File: src/rtl/matc_unloader.sv
// Drains the result RAM in address order as a valid/ready word stream and accumulates an XOR checksum.
// Reads issue one per clock through a 2-entry skid buffer that covers the 1-cycle RAM latency.
module matc_unloader #(
  parameter int ADDR_W = 6,
  parameter int DATA_W = 19,
  parameter int DEPTH  = 64
) (
  input  logic              clk,
  input  logic              rst_n,
  input  logic              start,
  output logic [ADDR_W-1:0] ram_addr,
  output logic              ram_rd_en,
  input  logic [DATA_W-1:0] ram_data,
  output logic [DATA_W-1:0] out_data,
  output logic [ADDR_W-1:0] out_index,
  output logic              out_valid,
  input  logic              out_ready,
  output logic              out_last,
  output logic              busy,
  output logic              done,
  output logic [DATA_W-1:0] checksum
);

  localparam int PTR_W = ADDR_W + 1;

  typedef enum logic [1:0] {IDLE, RUN, DONE} state_t;

  typedef struct packed {
    logic [DATA_W-1:0] data;
    logic [ADDR_W-1:0] idx;
  } entry_t;

  state_t            state, state_nxt;
  logic [PTR_W-1:0]  rd_ptr;
  logic              inflight;
  logic [ADDR_W-1:0] inflight_idx;
  entry_t            ent0, ent1;
  logic [1:0]        occ;
  logic [1:0]        pending;
  logic              launch;
  logic              pop;
  logic              push;
  logic              tail_is_head;
  entry_t            incoming;

  assign launch       = start && ((state == IDLE) || (state == DONE));
  assign pop          = out_valid && out_ready;
  assign push         = inflight;
  assign incoming     = '{data: ram_data, idx: inflight_idx};
  assign tail_is_head = ((occ - {1'b0, pop}) == 2'd0);
  // Counting the same-cycle pop keeps one read per clock in steady state
  // (one word held, one in flight) without ever overfilling the buffer.
  assign pending      = occ + {1'b0, inflight} - {1'b0, pop};
  assign ram_addr     = rd_ptr[ADDR_W-1:0];

  always_ff @(posedge clk or negedge rst_n) begin
    if (!rst_n) begin
      state <= IDLE;
    end else begin
      state <= state_nxt;
    end
  end

  always_comb begin
    state_nxt = state;
    ram_rd_en = 1'b0;
    busy      = 1'b0;
    done      = 1'b0;
    case (state)
      IDLE: begin
        if (start) state_nxt = RUN;
      end
      RUN: begin
        busy      = 1'b1;
        ram_rd_en = (rd_ptr < PTR_W'(DEPTH)) && (pending < 2'd2);
        if (pop && out_last) state_nxt = DONE;
      end
      DONE: begin
        done = 1'b1;
        if (start) state_nxt = RUN;
      end
      default: state_nxt = IDLE;
    endcase
  end

  assign out_valid = (occ != 2'd0);
  assign out_data  = ent0.data;
  assign out_index = ent0.idx;
  assign out_last  = out_valid && (ent0.idx == ADDR_W'(DEPTH - 1));

  always_ff @(posedge clk or negedge rst_n) begin
    if (!rst_n) begin
      rd_ptr       <= '0;
      inflight     <= 1'b0;
      inflight_idx <= '0;
      occ          <= 2'd0;
      ent0         <= '0;
      ent1         <= '0;
      checksum     <= '0;
    end else if (launch) begin
      rd_ptr       <= '0;
      inflight     <= 1'b0;
      inflight_idx <= '0;
      occ          <= 2'd0;
      ent0         <= '0;
      ent1         <= '0;
      checksum     <= '0;
    end else begin
      inflight     <= ram_rd_en;
      inflight_idx <= ram_addr;
      if (ram_rd_en) rd_ptr <= rd_ptr + PTR_W'(1);
      if (pop) checksum <= checksum ^ ent0.data;
      occ <= occ + {1'b0, push} - {1'b0, pop};
      // Head is always ent0: a pop shifts ent1 forward, and the returning
      // word lands in whichever slot is the tail after that shift.
      if (pop) ent0 <= ent1;
      if (push) begin
        if (tail_is_head) ent0 <= incoming;
        else              ent1 <= incoming;
      end
    end
  end

endmodule

File: config.mk
export PLATFORM = ihp-sg13g2
export DESIGN_NAME = matc_unloader
export DESIGN_NICKNAME = d
export VERILOG_FILES = /design/src/rtl/matc_unloader.sv
export SDC_FILE = /design/constraint.sdc
export NUM_CORES = 1
export LEC_CHECK = 0
export BUFFER_PORTS_ARGS = -buffer_cell sg13g2_buf_2
export CORE_ASPECT_RATIO = 1.2
export CORE_MARGIN = 22
export CORE_UTILIZATION = 26
export CTS_CLUSTER_DIAMETER = 150
export DETAILED_ROUTE_END_ITERATION = 10
export PLACE_DENSITY = 0.53
export SYNTH_ARGS = -nofsm -noshare
export SYNTH_HDL_FRONTEND = slang
export SYNTH_SLANG_ARGS = --single-unit
File: constraint.sdc
create_clock -name clk -period 0.99 [get_ports clk]
set_input_delay 0.0495 -clock clk [delete_from_list [all_inputs] [get_ports clk]]
set_output_delay 0.0495 -clock clk [all_outputs]
set_load 0.1 [all_outputs]
# After elaboration in Yosys (flattened, before gate mapping)
# Cells that the tools add are included.
dict set report classes {
  addsub 4
  multipliers 0
  div_mod_pow 0
  magnitude_cmp 2
  n_eq_ne 6
  shift 0
  mux 20
  n_bitwise 1
  n_reduce_logical 15
}
# operator n
set ops {}
lappend ops {{25-bit 2-to-1 mux} 7}
lappend ops {{19-bit 2-to-1 mux} 2}
lappend ops {{19-bit bitwise XOR} 1}
lappend ops {{7-bit 2-to-1 mux} 2}
lappend ops {{2-bit nonzero test} 4}
lappend ops {{7-bit by 1-bit adder with 7-bit output, second input constant} 1}
lappend ops {{7-bit less-than comparator, second input constant} 1}
lappend ops {{6-bit == test, second input constant} 1}
lappend ops {{2-bit 2-to-1 mux} 3}
lappend ops {{6-bit 2-to-1 mux} 1}
lappend ops {{1-bit logical AND} 5}
lappend ops {{2-bit zero test} 2}
lappend ops {{1-bit 2-to-1 mux} 4}
lappend ops {{2-bit != test, second input constant} 2}
lappend ops {{2-bit case mux with 2 select lines} 1}
lappend ops {{2-bit AND reduction} 2}
lappend ops {{2-bit by 1-bit subtractor with 2-bit output} 2}
lappend ops {{2-bit by 1-bit adder with 2-bit output} 1}
lappend ops {{2-bit by 1-bit == test with 1-bit output, second input constant} 1}
lappend ops {{2-bit == test, second input constant} 1}
lappend ops {{2-bit less-than comparator, second input constant} 1}
lappend ops {{2-bit by 1-bit != test with 1-bit output, second input constant} 1}
lappend ops {{2-bit OR reduction} 1}
lappend ops {{1-bit logical OR} 1}
dict set report word_totals {
  register_bits 87
  latch_bits 0
  mem_bits_rw 0
  mem_bits_ro 0
  input_bits 23
  wordCells 58
  memories 0
}

# Longest topological paths before layout
dict set report depth {
  ltp_word 8
  ltp_mapped 6
  ltp_nobuf 4
}

# Least setup slack after synthesis
# No wires, ideal clock.
dict set report synth_path {
  kind {register to register}
  start {register occ[0]}
  end {register state[0]}
  t_arrival_ps 1417
  required_time_ps 871
  setup_slack_ps -546
  path_stages_with_launch 5
  n_path_buf 0
  period_less_slack_ps 1536
  path_cell_list {dfrbpq_1 or2_1 and4_1 a21oi_1 or2_1}
}
dict set report synth_via {
  elab_chain_len 5
  elab_cells_between_ends 6
  cone_classes {eq/ne: 1; reduce/logical: 5}
}
# element line
set synth_lines {}
lappend synth_lines {{start: declaration} 38} ;# logic [1:0] occ;
lappend synth_lines {{start signal: assignment} 113} ;# occ <= occ + {1'b0, push} - {1'b0, pop};
lappend synth_lines {{2-bit nonzero test} 86} ;# assign out_valid = (occ != 2'd0);
lappend synth_lines {{via out_valid} 16} ;# output logic out_valid,
lappend synth_lines {{1-bit logical AND} 89} ;# assign out_last = out_valid && (ent0.idx == ADDR_W'(DEPTH - 1));
lappend synth_lines {{via out_last} 18} ;# output logic out_last,
lappend synth_lines {{1-bit logical AND} 76} ;# if (pop && out_last) state_nxt = DONE;
lappend synth_lines {{2-bit != test (no source line)} n/a}
lappend synth_lines {{2-bit AND reduction (no source line)} n/a}
lappend synth_lines {{end signal: assignment} 60} ;# state <= state_nxt;
lappend synth_lines {{end: declaration} 33} ;# state_t state, state_nxt;
# The timed path passes the listed nets, and every way through them passes these cells.
# A chain may end at the register's enable or synchronous reset.

# Final worst setup path
dict set report layout_path {
  start {register inflight}
  end {output port ram_rd_en}
}
dict set report layout_via {
  elab_chain_len 5
}
# element line
set layout_lines {}
lappend layout_lines {{start: declaration} 35} ;# logic inflight;
lappend layout_lines {{start signal: assignment} 109} ;# inflight <= ram_rd_en;
lappend layout_lines {{2-bit by 1-bit adder with 2-bit output} 53} ;# assign pending = occ + {1'b0, inflight} - {1'b0, pop};
lappend layout_lines {{2-bit by 1-bit subtractor with 2-bit output} 53}
lappend layout_lines {{2-bit less-than comparator} 75} ;# ram_rd_en = (rd_ptr < PTR_W'(DEPTH)) && (pending < 2'd2);
lappend layout_lines {{1-bit logical AND} 75}
lappend layout_lines {{1-bit 2-to-1 mux} 69} ;# case (state)
lappend layout_lines {{end: declaration} 12} ;# output logic ram_rd_en,
# No other way between the ends.

==> results.py <==
metrics = {
    "worst_setup_path": {
        "critPathMaxFanout": 3,
        "crit_type": "reg -> out",
        "cp-end-kind": "output pin",
        "cp.arrival_ns": 1.13,
        "crit_required_ns": 0.94,
        "worst_setup_path_start_kind": "flop",
        "crit_chain": "nor2b_2 -> mux2_2 -> o21ai_1 -> buf_2 -> inv_4 -> buf_16",
        "slowest_delay_ns": 0.19,
        "crit_path_top_delay_cell": "dfrbpq_2",
    },
    "grt": {
        "antenna_found_initial": 0,
        "grt_start_max_net_pins": 17,
        "grt_pass1_wl_mm": 25.16,
        "grt_pass1_vias": 3609,
        "grt-ovfl-total": 0,
        "grt_use_total": 0.04961,
    },
    "drt": {
        "wl_metal4_um": 538,
        "drt-initial-drc-count": 194,
        "via_per_inst": 5.668,
        "wl_metal2_mm": 9.626,
        "drc": 0,
        "wl_per_cell_um": 27.53,
        "wl_metal3_mm": 6.930,
        "finalWirelength_mm": 17.10,
        "dr.pass1.iters": 4,
        "dr_total_vias": 3520,
        "antenna_left": 0,
    },
    "finish": {
        "multi_input_comb_area_sq_um": 2809,
        "postLayoutCellArea_sq_um": 10850,
        "antennaDiodeCount": 0,
        "final_cell_mix": "buf_2, dfrbpq_1, nor2_1, inv_1, buf_1",
        "area_growth_pct": 45.45,
        "n_fill_cell": 1753,
        "fin_cells": 621,
        "seqCellArea_sq_um": 4280,
        "fin_nets": 633,
        "drive_above_1_share": 0.3784,
        "layout_commonest_cell": "buf_2",
    },
    "die": {
        "n_tap_cell": 0,
        "rows": 48,
        "io_pins": 78,
        "start_util": 0.2669,
        "die_h_um": 229.6,
        "dieArea_sq_um": 45600,
        "core_area_sq_um": 27960,
        "die_w_um": 198.6,
    },
    "placement": {
        "dp.cells": 549,
        "dp.final_hpwl_mm": 12.66,
        "gp_congestion": 0.4852,
        "io_buffer_count": 77,
        "post_dp_cell_area_sq_um": 8600,
    },
    "pwr": {
        "p_leak_nw": 1160,
        "design_power_total_mw": 21.16,
        "ir_drop_mv": 44.89,
        "powerDensity_nw_per_um2": 1950,
    },
    "logic_synthesis": {
        "syn_inst": 442,
        "synth_top_area_share": 0.5713,
        "yosys_warnings": 1,
        "yosys_register_bits": 87,
        "syn-mean-instance-area_sq_um": 16.88,
        "synth.top_cells.by_area": "dfrbpq_1, nor2_1, a221oi_1",
        "synth_area_leader_cell": "dfrbpq_1",
        "synthFlopType": "dfrbpq_1",
        "synth_seq_area_share": 0.5713,
        "syn_nets": 465,
        "synthesis.area_sq_um": 7461,
        "yosysUniqueCellTypes": 26,
    },
    "clock_network": {
        "worstSkewPairLatency_ns": 0.30,
        "root_buffer": "buf_8",
        "numCtsBuffers": 17,
        "clkTransAtPathRegs_ns": 0.03,
        "cts_tree": "built",
        "cts_htree_levels": 4,
        "clock_sinks": 87,
        "clk_path_buf_depth": 2,
    },
    "timing": {
        "max_freq_mhz": 848.7,
        "drv_fanout": 1,
        "slew_viol_final": 0,
        "post-route-period-util": 1.190,
        "setup_ws_ns": -0.1883,
        "maxSlewHeadroom": 0.9036,
        "rsz0062_at_grt": "yes",
        "min_period_ns": 1.178,
        "tightestPinTransition_ns": 0.2418,
        "hold_viol": 0,
        "setup_viol": 66,
        "skew_ns": 0.004392,
    },
    "hold_path": {
        "hold_path.class": "in -> async",
    },
    "job": {
        "maxCapViolations": 0,
    },
    "status": {
        "status": "finished with violations",
        "violations": "fanout limit, setup timing",
    },
}
## what timing repair did
action	4_1_cts	5_1_grt
resized for setup	37	93
hold endpoints to repair	39	0
hold buffers	20	0
pin swaps	24	48
setup endpoints to repair	13	73
setup buffers	22	31
## metrics by stage
stage | TNS, ns | util | setup WS, ns | hold WS, ns
2_1_floorplan | -0.4850 | - | -0.2020 | 0.1451
3_3_place_gp | 0 | 0.3076 | 0.005688 | 0.2229
3_5_place_dp | 0 | 0.3076 | 0.0002081 | 0.2254
4_1_cts | -1.372 | 0.3629 | -0.2042 | 0.01354
5_1_grt | -8.251 | 0.3882 | -0.2606 | 0.01447
6_report | -2.779 | 0.3882 | -0.1883 | 0.01307
## report_power, final
| part | internal [mW] | switching, mW |
|---|---|---|
| Combinational | 3.35 | 6.34 |
| Sequential | 7.18 | 0.658 |
| Clock | 2.49 | 1.14 |
| Total | 13.0 | 8.14 |
## per-layer routing
layer	vias to the layer above	track usage	share of wire
Metal5	-	0	0
Metal4	0	0	0.031
Metal3	73	0.07196	0.41
Metal2	1590	0.1339	0.56
Metal1	1857	-	-
## worst max-delay path: cells and delay by family (launching register included)
kind	cells	cell delay, ns
mux	1	0.19
flops	1	0.19
compound gates	1	0.12
buf+inv	3	0.23
simple gates	1	0.10
## cells by family after synthesis
| family | Yosys count | share of synthesized area |
|---|---|---|
| compound gates | 89 | 0.1279 |
| mux | 7 | 0.01702 |
| xor+xnor | 20 | 0.03891 |
| buf+inv | 91 | 0.09022 |
| flops | 87 | 0.5713 |
| simple gates | 148 | 0.1547 |
## cell usage after synthesis, types with 3 or more instances
master,instances
nor4_1,3
a221oi_1,26
buf_1,11
nor3_1,4
inv_1,55
a21oi_1,27
mux2_1,7
xnor2_1,20
dfrbpq_1,87
nand2b_1,3
nand2_1,27
o21ai_1,35
nor2_1,97
buf_8,4
buf_2,18
## path summary, 6_finish.rpt
kind,from,to,slack (ns),depth (start not counted)
setup / recovery,inflight,ram_rd_en,-0.19,6
hold / removal,rst_n,state[0],0.01,1
setup reg to reg,inflight,rd_ptr[1],-0.11,6
hold reg to reg,inflight_idx[5],ent1[5],0.28,2
max in group asynchronous,rst_n,ent1[3],0.66,3
min in group clk,out_ready,state[0],0.05,3
## sequential cells by signal (all words and copies together), names as in the netlist
register      flops
state             2
checksum         19
inflight          1
occ               2
rd_ptr            7
out_data         19
inflight_idx      6
out_index         6
ent1             25
## final cells by class
type / instances / share of cell area
clock buffer: 21 / 0.07173
clock inverter: 9 / 0.004514
inverter: 56 / 0.02876
multi-input combinational: 264 / 0.2588
sequential: 87 / 0.3944
timing repair buffer: 184 / 0.2418
Power figures use the tool's default switching activity.
